$ cat config.mk
export PLATFORM = asap7
export DESIGN_NAME = mem_access_ctrl
export DESIGN_NICKNAME = d
export VERILOG_FILES = /design/src/rtl/mem_access_ctrl.sv
export SDC_FILE = /design/constraint.sdc
export NUM_CORES = 1
export LEC_CHECK = 0
export BUFFER_PORTS_ARGS = -buffer_cell BUFx2_ASAP7_75t_R
export CAP_MARGIN = 30
export CELL_PAD_IN_SITES_DETAIL_PLACEMENT = 1
export CELL_PAD_IN_SITES_GLOBAL_PLACEMENT = 1
export CORE_ASPECT_RATIO = 0.9
export CORE_MARGIN = 1.5
export CORE_UTILIZATION = 25
export CORNER = TC
export DETAILED_ROUTE_END_ITERATION = 12
export PLACE_DENSITY_LB_ADDON = 0.1
export SLEW_MARGIN = 20
export SYNTH_ARGS = -nofsm -noshare
export SYNTH_HDL_FRONTEND = slang
export SYNTH_SLANG_ARGS = --single-unit
$ cat constraint.sdc
# times in ps, capacitances in fF
create_clock -name clk -period 322 [get_ports clk]
set_input_delay 16.1 -clock clk [delete_from_list [all_inputs] [get_ports clk]]
set_output_delay 16.1 -clock clk [all_outputs]
set_load 0.5 [all_outputs]
$ cat src/rtl/mem_access_ctrl.sv
// mem_access_ctrl: load/store initiator between the MEM stage and a
// single-port word memory (combinational read, write on clock edge).
// Handles byte/halfword/word loads with extension, sub-word stores as a
// read-modify-write, and reports misaligned / out-of-range faults.
module mem_access_ctrl #(
    parameter int DEPTH = 100
) (
    input  logic        clk,
    input  logic        reset,
    input  logic        req_valid,
    output logic        req_ready,
    input  logic [2:0]  req_op,
    input  logic [31:0] req_addr,
    input  logic [31:0] req_wdata,
    output logic        rsp_valid,
    output logic [31:0] rsp_rdata,
    output logic [1:0]  rsp_fault,
    output logic [31:0] mem_addr,
    output logic [31:0] mem_wdata,
    output logic        mem_we,
    input  logic [31:0] mem_rdata
);

    typedef enum logic [1:0] {IDLE, ACCESS, WRITE, FAULT} state_t;
    typedef enum logic [2:0] {
        OP_LB, OP_LH, OP_LW, OP_LBU, OP_LHU, OP_SB, OP_SH, OP_SW
    } op_t;

    localparam logic [31:0] DEPTH_W = 32'(DEPTH);

    state_t      state;
    op_t         op;
    op_t         req_op_e;
    logic [31:0] addr;
    logic [31:0] wdata;
    logic [31:0] merged;
    logic [1:0]  fault;

    logic [1:0]  req_fault;
    logic [4:0]  lane_shift;
    logic [31:0] shifted;
    logic [31:0] load_data;
    logic [31:0] merge_data;
    logic        is_store;
    logic        is_sub_store;
    logic [31:0] word_index;

    assign req_op_e     = op_t'(req_op);
    assign req_ready    = (state == IDLE);
    assign lane_shift   = {addr[1:0], 3'b000};
    assign shifted      = mem_rdata >> lane_shift;
    assign is_store     = (op == OP_SB) || (op == OP_SH) || (op == OP_SW);
    assign is_sub_store = (op == OP_SB) || (op == OP_SH);
    assign word_index   = {2'b00, addr[31:2]};

    // Fault classification of the incoming request; misalignment wins.
    always_comb begin
        req_fault = 2'b00;
        if (((req_op_e == OP_LH || req_op_e == OP_LHU || req_op_e == OP_SH) && req_addr[0]) ||
            ((req_op_e == OP_LW || req_op_e == OP_SW) && (req_addr[1:0] != 2'b00)))
            req_fault = 2'b01;
        else if ({2'b00, req_addr[31:2]} >= DEPTH_W)
            req_fault = 2'b10;
    end

    // Lane extraction and extension of the memory word for loads.
    always_comb begin
        load_data = '0;
        case (op)
            OP_LB:   load_data = {{24{shifted[7]}}, shifted[7:0]};
            OP_LBU:  load_data = {24'h000000, shifted[7:0]};
            OP_LH:   load_data = {{16{shifted[15]}}, shifted[15:0]};
            OP_LHU:  load_data = {16'h0000, shifted[15:0]};
            OP_LW:   load_data = mem_rdata;
            default: load_data = '0;
        endcase
    end

    // Lane replacement for sub-word stores (read part of the RMW).
    always_comb begin
        merge_data = mem_rdata;
        if (op == OP_SB)
            merge_data = (mem_rdata & ~(32'h0000_00FF << lane_shift)) |
                         ({24'h000000, wdata[7:0]} << lane_shift);
        else if (op == OP_SH)
            merge_data = (mem_rdata & ~(32'h0000_FFFF << lane_shift)) |
                         ({16'h0000, wdata[15:0]} << lane_shift);
    end

    // Memory port decode; only ACCESS and WRITE touch the memory, and both
    // are reached only by requests that passed the range check.
    always_comb begin
        mem_addr  = '0;
        mem_wdata = '0;
        mem_we    = 1'b0;
        case (state)
            ACCESS: begin
                mem_addr = word_index;
                if (op == OP_SW) begin
                    mem_we    = 1'b1;
                    mem_wdata = wdata;
                end
            end
            WRITE: begin
                mem_addr  = word_index;
                mem_we    = 1'b1;
                mem_wdata = merged;
            end
            default: ;
        endcase
    end

    // Control FSM with registered response outputs.
    always_ff @(posedge clk or negedge reset) begin
        if (!reset) begin
            state     <= IDLE;
            op        <= OP_LB;
            addr      <= '0;
            wdata     <= '0;
            merged    <= '0;
            fault     <= 2'b00;
            rsp_valid <= 1'b0;
            rsp_rdata <= '0;
            rsp_fault <= 2'b00;
        end else begin
            rsp_valid <= 1'b0;
            case (state)
                IDLE: begin
                    if (req_valid) begin
                        op    <= req_op_e;
                        addr  <= req_addr;
                        wdata <= req_wdata;
                        fault <= req_fault;
                        state <= (req_fault != 2'b00) ? FAULT : ACCESS;
                    end
                end
                FAULT: begin
                    rsp_valid <= 1'b1;
                    rsp_fault <= fault;
                    rsp_rdata <= '0;
                    state     <= IDLE;
                end
                ACCESS: begin
                    if (is_sub_store) begin
                        merged <= merge_data;
                        state  <= WRITE;
                    end else begin
                        rsp_valid <= 1'b1;
                        rsp_fault <= 2'b00;
                        rsp_rdata <= is_store ? 32'h0 : load_data;
                        state     <= IDLE;
                    end
                end
                WRITE: begin
                    rsp_valid <= 1'b1;
                    rsp_fault <= 2'b00;
                    rsp_rdata <= '0;
                    state     <= IDLE;
                end
                default: state <= IDLE;
            endcase
        end
    end

endmodule

$ cat asap7_excerpts/config.mk
# Some lines of asap7/config.mk
# The design's config.mk overrides what is set with ?=.
export DONT_USE_CELLS          = *x1p*_ASAP7* *xp*_ASAP7*
export DONT_USE_CELLS          += SDF* ICG*
export IO_PLACER_H             ?= M4
export IO_PLACER_V             ?= M5
export PLACE_DENSITY ?= 0.60
export MIN_ROUTING_LAYER       ?= M2
export MIN_CLK_ROUTING_LAYER   ?= M4
export MAX_ROUTING_LAYER       ?= M7
$ cat asap7_excerpts/tech.lef
# Some lines of asap7/lef/asap7_tech_1x_201209.lef
LAYER M1
  TYPE ROUTING ;
  DIRECTION VERTICAL ;
  PITCH 0.036 ;
  WIDTH 0.018 ;
END M1
LAYER M2
  TYPE ROUTING ;
  DIRECTION HORIZONTAL ;
  WIDTH 0.018 ;
  PITCH 0.045 0.036 ;
END M2
LAYER M3
  TYPE ROUTING ;
  DIRECTION VERTICAL ;
  PITCH 0.036 ;
  WIDTH 0.018 ;
END M3
LAYER M4
  TYPE ROUTING ;
  DIRECTION HORIZONTAL ;
  PITCH 0.048 ;
  WIDTH 0.024 ;
END M4
LAYER M5
  TYPE ROUTING ;
  DIRECTION VERTICAL ;
  PITCH 0.048 ;
  WIDTH 0.024 ;
END M5
LAYER M6
  TYPE ROUTING ;
  DIRECTION HORIZONTAL ;
  PITCH 0.064 ;
  WIDTH 0.032 ;
END M6
LAYER M7
  TYPE ROUTING ;
  DIRECTION VERTICAL ;
  PITCH 0.064 ;
  WIDTH 0.032 ;
  TYPE ROUTING ;
  DIRECTION VERTICAL ;
END M7
# Some lines of asap7/lef/asap7sc7p5t_28_R_1x_220121a.lef
SITE asap7sc7p5t
  CLASS CORE ;
  SIZE 0.054 BY 0.270 ;
END asap7sc7p5t
$ cat asap7_excerpts/setRC.tcl
# Some lines of asap7/setRC.tcl
# kohm/um and fF/um, for estimates until the routed wires are extracted.
set_layer_rc -layer M2 -resistance 4.62311E-02 -capacitance 1.84542E-01
set_layer_rc -layer M3 -resistance 3.63251E-02 -capacitance 1.53955E-01
set_layer_rc -layer M4 -resistance 2.03083E-02 -capacitance 1.89434E-01
set_layer_rc -layer M5 -resistance 1.93005E-02 -capacitance 1.71593E-01
set_layer_rc -layer M6 -resistance 1.18619E-02 -capacitance 1.76146E-01
set_layer_rc -layer M7 -resistance 1.25311E-02 -capacitance 1.47030E-01
set_wire_rc -signal -resistance 3.23151E-02 -capacitance 1.73323E-01
set_wire_rc -clock -resistance 5.13971E-02 -capacitance 1.44549E-01
$ cat asap7_excerpts/cells.lib
/* Parts of the Liberty data used for synthesis and timing (excerpt, values as in the source). It
   holds, for a selection of cell families, the type with the most total area after synthesis of the
   first run. It also covers part of the worst setup path after synthesis of the first run. Delay
   tables are given for some arcs of that path, cut to the rows and columns near its slews and
   loads. Where several tables fit an arc's edges, the slowest sets its delay; tables that set no
   delay on this path are left out. All files have the units and conditions of the first. Other
   cells, attributes and tables are omitted. */
/* asap7/lib/NLDM/asap7sc7p5t_AO_RVT_TT_nldm_211120.lib.gz */
library (asap7sc7p5t_AO_RVT_TT_nldm_211120) {
  delay_model : table_lookup;
  capacitive_load_unit (1,ff);
  leakage_power_unit : "1pW";
  time_unit : "1ps";
  voltage_unit : "1V";
  input_threshold_pct_fall : 50;
  input_threshold_pct_rise : 50;
  nom_temperature : 25;
  nom_voltage : 0.7;
  output_threshold_pct_fall : 50;
  output_threshold_pct_rise : 50;
  slew_lower_threshold_pct_fall : 10;
  slew_lower_threshold_pct_rise : 10;
  slew_upper_threshold_pct_fall : 90;
  slew_upper_threshold_pct_rise : 90;
  operating_conditions (PVT_0P7V_25C) {
    process : 1;
    temperature : 25;
    voltage : 0.7;
  }
  lu_table_template (delay_template_7x7_x1) {
    variable_1 : input_net_transition;
    variable_2 : total_output_net_capacitance;
  }
  cell (AO21x1_ASAP7_75t_R) {
    area : 0.08748;
    leakage_power () {
      value : 121.333;
    }
    pin (Y) {
      direction : output;
      function : "(A1 * A2) + (B)";
      max_capacitance : 46.08;
      timing () {
        related_pin : "B";
        timing_sense : positive_unate;
        timing_type : combinational;
        when : "(!A1 * A2)";
        cell_fall (delay_template_7x7_x1) {
          index_1 ("5, 10");
          index_2 ("0.72, 1.44, 2.88, 5.76");
          values ( \
            "20.81, 23.8612, 29.1279, 38.7999", \
            "22.0584, 25.1099, 30.3734, 40.0511" \
          );
        }
      }
    }
    pin (A1) {
      direction : input;
      capacitance : 0.556025;
      rise_capacitance : 0.556025;
      fall_capacitance : 0.547479;
    }
    pin (A2) {
      direction : input;
      capacitance : 0.57002;
      rise_capacitance : 0.57002;
      fall_capacitance : 0.56961;
    }
    pin (B) {
      direction : input;
      capacitance : 0.570737;
      rise_capacitance : 0.56451;
      fall_capacitance : 0.570737;
    }
  }
  cell (AO32x1_ASAP7_75t_R) {
    area : 0.11664;
    pin (Y) {
      direction : output;
      function : "(A1 * A2 * A3) + (B1 * B2)";
      max_capacitance : 46.08;
      timing () {
        related_pin : "A3";
        timing_sense : positive_unate;
        timing_type : combinational;
        when : "(A1 * A2 * B1 * !B2)";
        cell_fall (delay_template_7x7_x1) {
          index_1 ("5, 10, 20");
          index_2 ("0.72, 1.44");
          values ( \
            "29.8476, 33.2984", \
            "31.2542, 34.6926", \
            "33.9202, 37.3671" \
          );
        }
      }
    }
    pin (A1) {
      direction : input;
      capacitance : 0.502399;
      rise_capacitance : 0.498511;
      fall_capacitance : 0.502399;
    }
    pin (A2) {
      direction : input;
      capacitance : 0.416872;
      rise_capacitance : 0.416872;
      fall_capacitance : 0.413182;
    }
    pin (A3) {
      direction : input;
      capacitance : 0.465327;
      rise_capacitance : 0.465327;
      fall_capacitance : 0.461051;
    }
    pin (B1) {
      direction : input;
      capacitance : 0.443051;
      rise_capacitance : 0.443051;
      fall_capacitance : 0.443037;
    }
    pin (B2) {
      direction : input;
      capacitance : 0.401133;
      rise_capacitance : 0.401133;
      fall_capacitance : 0.395474;
    }
  }
}
/* asap7/lib/NLDM/asap7sc7p5t_INVBUF_RVT_TT_nldm_220122.lib.gz */
library (asap7sc7p5t_INVBUF_RVT_TT_nldm_211120) {
  lu_table_template (delay_template_7x7_x1) {
    variable_1 : input_net_transition;
    variable_2 : total_output_net_capacitance;
  }
  cell (BUFx2_ASAP7_75t_R) {
    area : 0.0729;
    leakage_power () {
      value : 136.426;
    }
    pin (Y) {
      direction : output;
      function : "A";
      max_capacitance : 92.16;
    }
    pin (A) {
      direction : input;
      capacitance : 0.534279;
      rise_capacitance : 0.534279;
      fall_capacitance : 0.53423;
    }
  }
  cell (BUFx3_ASAP7_75t_R) {
    area : 0.08748;
    pin (Y) {
      direction : output;
      function : "A";
      max_capacitance : 92.16;
      timing () {
        related_pin : "A";
        timing_sense : positive_unate;
        timing_type : combinational;
        cell_fall (delay_template_7x7_x1) {
          index_1 ("20, 40, 80");
          index_2 ("2.88, 5.76");
          values ( \
            "24.2364, 27.9728", \
            "30.5576, 34.4179", \
            "39.3076, 43.3931" \
          );
        }
      }
    }
    pin (A) {
      direction : input;
      capacitance : 0.62959;
      rise_capacitance : 0.62959;
      fall_capacitance : 0.629566;
    }
  }
}
/* asap7/lib/NLDM/asap7sc7p5t_OA_RVT_TT_nldm_211120.lib.gz */
library (asap7sc7p5t_OA_RVT_TT_nldm_211120) {
  cell (OAI22x1_ASAP7_75t_R) {
    area : 0.1458;
    leakage_power () {
      value : 175.944;
    }
    pin (Y) {
      direction : output;
      function : "(!A1 * !A2) + (!B1 * !B2)";
      max_capacitance : 46.08;
    }
    pin (A1) {
      direction : input;
      capacitance : 1.07027;
      rise_capacitance : 1.05422;
      fall_capacitance : 1.07027;
    }
    pin (A2) {
      direction : input;
      capacitance : 1.2082;
      rise_capacitance : 1.2082;
      fall_capacitance : 1.20629;
    }
    pin (B1) {
      direction : input;
      capacitance : 0.978748;
      rise_capacitance : 0.977069;
      fall_capacitance : 0.978748;
    }
    pin (B2) {
      direction : input;
      capacitance : 1.12179;
      rise_capacitance : 1.12179;
      fall_capacitance : 1.1063;
    }
  }
}
/* asap7/lib/NLDM/asap7sc7p5t_SEQ_RVT_TT_nldm_220123.lib */
library (asap7sc7p5t_SEQ_RVT_TT_nldm_220123) {
  lu_table_template (delay_template_7x7) {
    variable_1 : input_net_transition;
    variable_2 : total_output_net_capacitance;
  }
  cell (DFFASRHQNx1_ASAP7_75t_R) {
    area : 0.37908;
    leakage_power () {
      value : 288.555;
    }
    pin (QN) {
      direction : output;
      function : "IQN";
      max_capacitance : 46.08;
      timing () {
        related_pin : "CLK";
        timing_sense : non_unate;
        timing_type : rising_edge;
        cell_fall (delay_template_7x7) {
          index_1 ("5, 10");
          index_2 ("1.44, 2.88, 5.76");
          values ( \
            "58.133, 67.2161, 80.6453", \
            "59.8579, 68.9454, 82.3745" \
          );
        }
      }
    }
    pin (CLK) {
      direction : input;
      capacitance : 0.462899;
      rise_capacitance : 0.462899;
      fall_capacitance : 0.461096;
    }
    pin (D) {
      direction : input;
      capacitance : 0.561679;
      rise_capacitance : 0.561679;
      fall_capacitance : 0.558755;
    }
    pin (RESETN) {
      direction : input;
      capacitance : 0.73979;
      rise_capacitance : 0.73979;
      fall_capacitance : 0.737324;
    }
    pin (SETN) {
      direction : input;
      capacitance : 1.07945;
      rise_capacitance : 1.07724;
      fall_capacitance : 1.07945;
    }
    ff (IQN,IQNN) {
      clear : "!SETN";
      clocked_on : "CLK";
      next_state : "!D";
      preset : "!RESETN";
    }
  }
}
/* asap7/lib/NLDM/asap7sc7p5t_SIMPLE_RVT_TT_nldm_211120.lib.gz */
library (asap7sc7p5t_SIMPLE_RVT_TT_nldm_211120) {
  lu_table_template (delay_template_7x7_x1) {
    variable_1 : input_net_transition;
    variable_2 : total_output_net_capacitance;
  }
  cell (AND2x2_ASAP7_75t_R) {
    area : 0.08748;
    pin (Y) {
      direction : output;
      function : "(A * B)";
      max_capacitance : 92.16;
      timing () {
        related_pin : "A";
        timing_sense : positive_unate;
        timing_type : combinational;
        cell_fall (delay_template_7x7_x1) {
          index_1 ("20, 40, 80");
          index_2 ("1.44, 2.88, 5.76");
          values ( \
            "25.4196, 28.5315, 33.8085", \
            "32.0602, 35.2617, 40.5906", \
            "42.0096, 45.4473, 51.0381" \
          );
        }
      }
    }
    pin (A) {
      direction : input;
      capacitance : 0.483326;
      rise_capacitance : 0.483326;
      fall_capacitance : 0.470103;
    }
    pin (B) {
      direction : input;
      capacitance : 0.526322;
      rise_capacitance : 0.526025;
      fall_capacitance : 0.526322;
    }
  }
  cell (NOR2x1_ASAP7_75t_R) {
    area : 0.08748;
    leakage_power () {
      value : 82.0628;
    }
    pin (Y) {
      direction : output;
      function : "(!A * !B)";
      max_capacitance : 46.08;
    }
    pin (A) {
      direction : input;
      capacitance : 1.00136;
      rise_capacitance : 0.963743;
      fall_capacitance : 1.00136;
    }
    pin (B) {
      direction : input;
      capacitance : 1.01718;
      rise_capacitance : 1.01718;
      fall_capacitance : 1.01471;
    }
  }
}
==> After elaboration in Yosys (flattened, before gate mapping) <==
Cells that the tools add are included.
{ "totals": {"output_inout_bits": 101, "word_cells": 79, "input_bits": 102, "ff_bits": 138} }
{ "classes": {"n_bitwise": 6, "shifts": 5, "order_cmp": 1, "n_mux": 21, "eq_ne": 17, "reduce_logical": 20} }
{ "ops": {"columns": ["op", "n"], "rows": [
  ["32-bit two-way mux", 5],
  ["32-bit one-hot mux with 5 select lines", 1],
  ["32-bit one-hot mux with 2 select lines", 2],
  ["32-bit bitwise AND", 2],
  ["32-bit NOT", 2],
  ["32-bit OR", 2],
  ["16-bit by 5-bit left shift with 32-bit output", 1],
  ["16-bit by 5-bit left shift with 32-bit output (first input constant)", 1],
  ["8-bit by 5-bit left shift with 32-bit output", 1],
  ["8-bit by 5-bit left shift with 32-bit output (first input constant)", 1],
  ["32-bit by 5-bit >> shifter with 16-bit output", 1],
  ["30-bit by 7-bit >= comparator with 1-bit output (second input constant)", 1],
  ["30-bit two-way mux", 1],
  ["3-bit equality test (second input constant)", 7],
  ["2-bit two-way mux", 6],
  ["2-bit one-hot mux with 3 select lines", 2],
  ["3-bit by 2-bit equality test with 1-bit output (second input constant)", 3],
  ["2-bit AND reduction", 4],
  ["3-bit by 1-bit equality test with 1-bit output (second input constant)", 2],
  ["1-bit logical OR", 6],
  ["2-bit nonzero test", 3],
  ["2-bit equality test (second input constant)", 2],
  ["2-bit inequality test (second input constant)", 2],
  ["1-bit one-hot mux with 2 select lines", 2],
  ["other kinds (7)", 10]
]} }

==> Longest topological paths before layout <==
Gate-level depths: netlist of the first run.
{ "logic_depth": {"depth_word": 10, "ltp_mapped": 8, "mapped_depth_nobuf": 5} }

==> Worst setup path before layout of the first run <==
OpenSTA, ideal clock, no wires.
{ "synth_timing": {"path_type": "register to register", "from": "register addr[1]", "to": "register rsp_rdata[16]", "n_path_buf": 1, "path_stages_with_launch": 7, "path_slack_ps": 56.4, "t_arrival_ps": 257.2, "period_less_slack_ps": 265.6, "t_required_ps": 313.6, "setup_ps": 8.4, "path_cell_list": "DFFASRHQNx1 -> AND2x2 -> AO21x1 -> AO221x2 -> BUFx3 -> AO32x1 -> AO22x2"} }
{ "synth_via": {"elab_chain_len": 5} }
{ "synth_rtl": {"columns": ["item", "line_no", "text"], "rows": [
  ["start: declaration", "34", "logic [31:0] addr;"],
  ["start signal: assignment", "131", "addr <= req_addr;"],
  ["32-bit by 5-bit >> shifter with 16-bit output", "51", "assign shifted = mem_rdata >> lane_shift;"],
  ["32-bit one-hot mux with 5 select lines", "69", "case (op)"],
  ["32-bit two-way mux", "150", "rsp_rdata <= is_store ? 32'h0 : load_data;"],
  ["32-bit two-way mux", "144", "if (is_sub_store) begin"],
  ["32-bit one-hot mux with 2 select lines", "127", "case (state)"],
  ["end signal: assignment", "150", null],
  ["end: declaration", "16", "output logic [31:0] rsp_rdata,"]
]} }
No other way between the ends. The select of a mux whose other input is x is not followed.
A chain may end at the register's enable or synchronous reset.

==> Worst setup path after layout of the first run <==
{ "layout_timing": {"from": "register state[1]", "to": "output mem_wdata[9]"} }
{ "layout_via": {"elab_chain_len": 2, "word_cells_on_any_way": 3, "cone_classes": "eq/ne (2); mux (1)"} }
{ "layout_rtl": {"columns": ["item", "line_no", "text"], "rows": [
  ["start: declaration", "31", "state_t state;"],
  ["start signal: assignment", "134", "state <= (req_fault != 2'b00) ? FAULT : ACCESS;"],
  ["2-bit equality test or 2-bit by 1-bit equality test with 1-bit output (tied branches)", "96", "case (state)"],
  ["32-bit one-hot mux with 2 select lines (*)", "96", null],
  ["end: declaration", "19", "output logic [31:0] mem_wdata,"]
]} }
Mark *: on every way between the ends. The rest lies on a longest branch, timed or not.

==> The excerpt's cells in the synthesized netlist of the first run <==
{ "synth_cell_usage": {"columns": ["lib_cell", "n", "total_area_um2"], "rows": [
  ["DFFASRHQNx1", 138, 52.313],
  ["AO21x1", 137, 11.985],
  ["NOR2x1", 116, 10.148],
  ["OAI22x1", 48, 6.998],
  ["BUFx2", 67, 4.884],
  ["AND2x2", 29, 2.537],
  ["AO32x1", 19, 2.216],
  ["BUFx3", 12, 1.050],
  ["types not in the excerpt (30)", 299, 29.539],
  ["all cells", 865, 121.670]
]} }

==> Worst setup path after synthesis of the first run, arc by arc <==
OpenSTA, ideal clock, no wires.
{ "synth_launch": {"path_type": "register to register", "launch_clk_at_ps": 0.0} }
{ "synth_path_arcs": {"columns": ["lib_cell", "pins", "edges", "in_slew_ps", "fanout", "output_load_fF", "arc_delay_ps", "t_out_ps"], "rows": [
  ["DFFASRHQNx1", "CLK to QN", "rise to fall", 0.0, 6, 3.82, 69.9, 69.9],
  ["AND2x2", "A to Y", "fall to fall", 44.1, 1, 0.57, 31.1, 101.0],
  ["AO21x1", "B to Y", "fall to fall", 8.4, 5, 2.38, 28.1, 129.2],
  ["AO221x2", "A1 to Y", "fall to fall", 20.5, 7, 3.40, 44.1, 173.3],
  ["BUFx3", "A to Y", "fall to fall", 21.4, 10, 4.61, 26.9, 200.2],
  ["AO32x1", "A3 to Y", "fall to fall", 15.2, 1, 0.58, 32.0, 232.2],
  ["AO22x2", "B2 to Y", "fall to fall", 11.2, 1, 0.56, 24.9, 257.2]
]} }
{ "synth_path_end": {"t_arrival_ps": 257.2, "t_required_ps": 313.6, "path_slack_ps": 56.4} }

==> metrics, run 1 <==
status=complete, but fails checks; failing checks=negative setup slack; Worst Setup Start Kind=flip-flop; internal power=just over 0.002 W; critical path, cell by cell=NAND2x2 -> OR3x2 -> BUFx6f -> OAI22x1 -> BUFx3; Remaining DRCs=0; dpl hpwl=approximately 3200 microns; Hold Fails Final Rpt=0; Core ar.=around 480 sq um; wire per inst=roughly 2.8 microns; unrepaired setup endpoints after global routing=true; Post-Place Cell Area=144.3 sq um; share of post-route cells with drive strength above 1=0.4769; Mapped Cells=~870; flops & latches, synth=138; asr flop ratio synth=1.000; Setup crit start=state[1]; Mean Syn Cell Area=0.1407 sq um; Hold Crit Class=input pin to flip-flop; Max-Cap Viols=0; Ports=slightly above 200; R2R depth=7; CTS Buffer Depth=2; number of buffers created by CTS=17; CP endpoint kind=output pin; GR Util All Layers=0.08641; Port Buffers=200; router iterations before antenna repair=4; Cell Area, Synth=around 120 sq um; Crit Reg-Reg Startpoint=op[0]; Synth Flop Type=DFFASRHQNx1; TritonCTS clock tree=done; WS Path Type=flip-flop to output pin; Routability Congestion=around 0.57; slowest CP cell=DFFASRHQNx1; max incr delay on CP=80 ps; PwrDens=18,200 nW/um^2; post-route setup slack=-9.771 ps; crit share post-route=1.030; post-synth top area cell=DFFASRHQNx1; Root Buffer=BUFx8; Worst IR Drop VDD=4132 uV; skew final=between 9 and 10 ps; vias in the first global route=~11,000; static leakage=roughly 130 nW; initial drt markers=around 230; warnings from Yosys=1; Placement Rows=slightly below 80; Reg clk slew, reported paths=between 10 and 15 ps; Area Growth Syn to Fin=44.63%; Flop pwr share=0.301; Relative slew margins=0.4773; Chip Height=around 24 microns; Worst Max-Slew Pin Slew=167.3 ps; number of clock sinks=around 140; largest net degree at the start of global routing=85; Worst EP required=just over 300 ps; Netlist cell types=38; Die Wd=about 26 microns; switch share=0.3722; Via-to-Cell Ratio=~7; Crit Path Max Fanout=8; htree depth=4; WHS=4.148 ps; Starting Density=0.2520; delay-heaviest family, CP=flip-flops; nets=1,560; setup_tns=-195.3 ps; Power, Total=0.003202 W; power share of the clock group=0.212; fin crit period=331.8 ps; Final Max Slew Viols=0; WP data arrival=316 ps; Die Footprint=about 630 sq um; combinational power share=0.488; fin area=approximately 180 sq um; first-pass GRT wire length=between 6000 and 7000 microns; r2r setup slk=between 15 and 20 ps; Max Clk Rate=between 3 and 4 GHz; worst-skew pair later-pin latency=roughly 84 ps; Synth top area share=0.4300; final WL=4548 microns; Hold Startpoint=mem_rdata[13]; Min-Delay Endpoint=merged[13]; GRT Residual Overflow=0; r2r endpoint=merged[13]; register area share after synthesis=0.4300; post-route ant nets=0; Worst Path Buf+Inv=2; number of antenna diodes=0; Setup violations, final=34; via count=~11,000; top post-synthesis cells by area=DFFASRHQNx1 (43%), AO21x1 (9.9%), NOR2x1 (8.3%); sw power=0.001192 W; Worst Hold Depth=4
[power groups by stage]
stage               clock network (W)  registers, W  logic (W)
finish                       0.000678      0.000963    0.00156
global route                 0.000707      0.000978    0.00165
CTS                          0.000686      0.000951    0.00150
detailed placement                  0      0.000967    0.00132
global placement                    0      0.000966    0.00132
floorplan                           0      0.000908    0.00104
[cell usage after synthesis (12+ instances only)]
library cell,n
AND2x2,29
OA21x2,27
OAI22x1,48
BUFx3,12
AO32x1,19
BUFx2,67
AO22x1,26
NAND2x1,24
AO22x2,28
INVx1,71
AO21x1,137
NOR2x1,116
DFFASRHQNx1,138
AND3x1,37
AO221x1,25
[cell usage in the layout (no fill, tap or decap), types with 2 or more instances in the layout]
master	instances
BUFx2	408
DFFASRHQNx1	138
OAI22x1	48
OA211x2	11
OA21x2	27
AND3x1	37
XOR2x2	2
AND4x1	3
BUFx10	3
TIEHIx1	138
NAND2x2	2
INVx3	5
OR5x1	2
OR3x1	4
NOR2x1	89
AND2x2	28
BUFx16f	18
AO22x2	28
INVx2	4
OR4x1	5
AO221x1	25
NOR2x2	28
OR2x2	5
AO32x1	19
BUFx6f	9
BUFx3	96
NAND2x1	23
INVx1	69
TIELOx1	2
BUFx8	8
BUFx12f	4
AO22x1	26
OA22x2	8
AO21x1	137
[flip-flops by register name (all words and copies together) (netlist names)]
signal / cells
op: 3
addr: 32
wdata: 32
merged: 32
rsp_valid: 1
rsp_rdata: 32
state: 2
rsp_fault: 2
fault: 2
[per-layer routing]
| layer | global-route usage | routed length (microns) | vias to the layer above |
|---|---|---|---|
| M7 | 0 | 0 | - |
| M6 | 0 | 0 | 0 |
| M5 | 0.02781 | 188 | 0 |
| M4 | 0.03140 | 323 | 152 |
| M3 | 0.1665 | 2112 | 557 |
| M2 | 0.1981 | 1923 | 6370 |
| M1 | - | - | 4107 |
[how the worst max path moves through the flow]
stage | end | cells past startpoint
after global placement | rsp_rdata[12] | 6
after CTS | mem_addr[27] | 6
after detailed placement | rsp_rdata[8] | 6
after global routing | mem_wdata[9] | 5
after floorplan | rsp_rdata[16] | 6
final | mem_wdata[9] | 5
[logic make-up (layout without fill, tap and decap cells)]
group | after synthesis | count (layout) | share of synthesized area
AO/OA/AOI/OAI | 335 | 335 | 0.3162
XOR/XNOR | 2 | 2 | 0.002636
buffers and inverters | 158 | 625 | 0.08173
flip-flops | 138 | 138 | 0.4300
AND/OR/NAND/NOR | 230 | 230 | 0.1687
other | 2 | 140 | 0.0007190
[worst register-to-register path, delay by kind of cell, from the launching register on]
kind / cells / stage delay (ps)
AO/OA/AOI/OAI: 3 / 101
buffers and inverters: 2 / 71
flip-flops: 1 / 63
AND/OR/NAND/NOR: 2 / 45
[per-stage QoR]
step | setup WS, ps | utilization | cells
after floorplan | 56.38 | - | 1003
after global placement | 25.98 | 0.2989 | 1312
after detailed placement | 22.73 | 0.2989 | 1312
after CTS | -12.59 | 0.3574 | 1616
after global routing | -25.37 | 0.3645 | 1624
final | -9.771 | 0.3645 | 1624
[what timing repair did]
item,CTS,global route
gates cloned,4,3
setup buffers,7,2
hold buffers,262,3
pin swaps,22,5
endpoints found under the hold margin,235,3
endpoints found under the setup margin,63,63
gates resized for setup,43,70
[cell type report]
type	instances	area, sq um
sequential	138	52.31
timing repair buffer	521	41.66
clock inverter	5	0.3645
tap	154	4.491
tie	140	6.124
fill	2973	306.8
multi-input combinational	567	61.03
clock buffer	26	6.736
inverter	73	3.251
Power figures use the tool's default switching activity.
==> run 2: changes to the inputs <==
--- a/config.mk
+++ b/config.mk
@@ -14,6 +14,7 @@
 export CORE_UTILIZATION = 25
 export CORNER = TC
 export DETAILED_ROUTE_END_ITERATION = 12
+export MAX_ROUTING_LAYER = M5
 export PLACE_DENSITY_LB_ADDON = 0.1
 export SLEW_MARGIN = 20
 export SYNTH_ARGS = -nofsm -noshare
==> run 2 against run 1 <==
- the flow still finishes with violations (negative setup slack)
- die area unchanged
- wire length fell by 0.51%
- utilization is 0.45 points lower
- worst setup slack gained 3.8 ps
- cell area shrank 1.2%
- sequential share of layout area is 0.37 points higher
- via count grew 0.40%
- combinational power fell by 3%
- register-to-register slack hardly changed
- critical path type unchanged
- largest power group unchanged
==> metrics, run 2 (same netlist as run 1, synthesis figures left out) <==
status=complete, but fails checks; failing checks=negative setup slack; placed cell count=~1,300; Die Footprint=around 630 sq um; Remaining DRCs=0; most frequent cells in the layout=BUFx2 (438), DFFASRHQNx1 (138), TIEHIx1 (138), AO21x1 (137), NOR2x1 (114); vias in the first global route=between 10,000 and 15,000; Starting Density=0.2520; Worst EP required=roughly 300 ps; Ports=203; post-route ant nets=0; Power, Total=0.003162 W; filler instances=approximately 3,000; most common cell after layout, fill and taps aside=BUFx2; via count=between 10,000 and 15,000; nets=1,559; number of antenna diodes=0; Non-Filler Instances=1,624; Chip Height=between 20 and 25 microns; skew final=roughly 9.6 ps; number of buffers created by CTS=17; PwrDens=approximately 18,000 nW/um^2; CTS Buffer Depth=2; static leakage=between 100 and 150 nW; share of post-route cells with drive strength above 1=0.4599; CP endpoint kind=output pin; dpl hpwl=3180 microns; Hold Fails Final Rpt=0; Post-Place Cell Area=~140 sq um; worst-skew pair later-pin latency=85 ps; Reg clk slew, reported paths=between 10 and 15 ps; Setup violations, final=27; initial drt markers=243; Worst Max-Slew Pin Slew=approximately 190 ps; Worst IR Drop VDD=a little under 4000 uV; Max Clk Rate=3.049 GHz; number of clock sinks=~140; Via-to-Cell Ratio=about 7; crit share post-route=1.019; Core ar.=~480 sq um; Die Wd=26.25 microns; Worst Hold Depth=5; unrepaired setup endpoints after global routing=true; R2R depth=6; fin crit period=around 330 ps; Final Max Slew Viols=0; Crit Path Max Fanout=9; GRT Residual Overflow=0; post-route setup slack=-6.011 ps; Root Buffer=BUFx8; Area Growth Syn to Fin=42.83%; Placement Rows=between 70 and 80; WS Path Type=flip-flop to output pin; Hold Crit Class=input pin to flip-flop; GR Util All Layers=0.1126; htree depth=4; final WL=between 4000 and 5000 microns; Relative slew margins=0.4202; largest net degree at the start of global routing=85; Port Buffers=200; TritonCTS clock tree=done; Worst Setup Start Kind=flip-flop; first-pass GRT wire length=6529 microns; WP data arrival=slightly above 300 ps; Routability Congestion=0.6400; Max-Cap Viols=0; router iterations before antenna repair=4; wire per inst=~2.8 microns; fin area=between 150 and 200 sq um
-- run 2: final timing paths --
kind | from | to | slack [ps]
worst max-delay path | state[1] | mem_wdata[1] | -6
worst min-delay path | req_addr[1] | fault[0] | 5
worst max register to register | state[1] | wdata[11] | 18
worst min register to register | merged[30] | merged[30] | 62
max in group asynchronous | reset | addr[29] | 242
min in group asynchronous | reset | wdata[25] | 8
-- run 2: through the flow --
step	hold WS (ps)	setup WS, ps	util	setup TNS (ps)
floorplan	-5.063	56.38	-	0
global route	0.01065	-17.00	0.3600	-525.6
global placement	24.17	24.45	0.2992	0
finish	4.520	-6.011	0.3600	-57.03
CTS	0.03648	-11.49	0.3577	-237.2
detailed placement	24.64	18.44	0.2992	0
-- run 2: critical path, stage by stage (launching register included) --
cell and delay, ps:
DFFASRHQNx1 78, NAND2x2 16, OR3x2 53, BUFx16f 32, OAI22x1 21, BUFx3 23
-- run 2: final cells by class --
class | instances | area [sq um] | share of cell area
Multi-Input combinational cell | 567 | 59.52 | 0.3425
Sequential cell | 138 | 52.31 | 0.3010
Timing Repair Buffer | 520 | 40.65 | 0.2339
Clock buffer | 29 | 7.188 | 0.04136
Tie cell | 140 | 6.124 | 0.03524
Tap cell | 154 | 4.491 | 0.02584
Inverter | 73 | 3.251 | 0.01871
Clock inverter | 3 | 0.2479 | 0.001426
-- run 2: power breakdown --
group          internal (W)  total, W  switching (W)
clock network      0.000463  0.000702       0.000238
registers          0.000761  0.000950       0.000188
logic              0.000777   0.00151       0.000733
-- run 2: layer usage --
metal	global-route usage	vias up	wire length, microns	part of all wire
M2	0.2017	6472	1949	0.43
M7	-	-	0	0
M6	-	0	0	0
M1	-	4106	-	-
M5	0.02658	0	171	0.038
M3	0.1695	521	2144	0.47
M4	0.02505	132	260	0.057
-- run 2: timing repair --
action,in CTS,in global routing
hold buffers,260,8
setup buffers,7,1
resized for setup,48,4
cloned,2,1
pin swaps,16,4
endpoints found under the setup margin,63,68
endpoints found under the hold margin,242,8
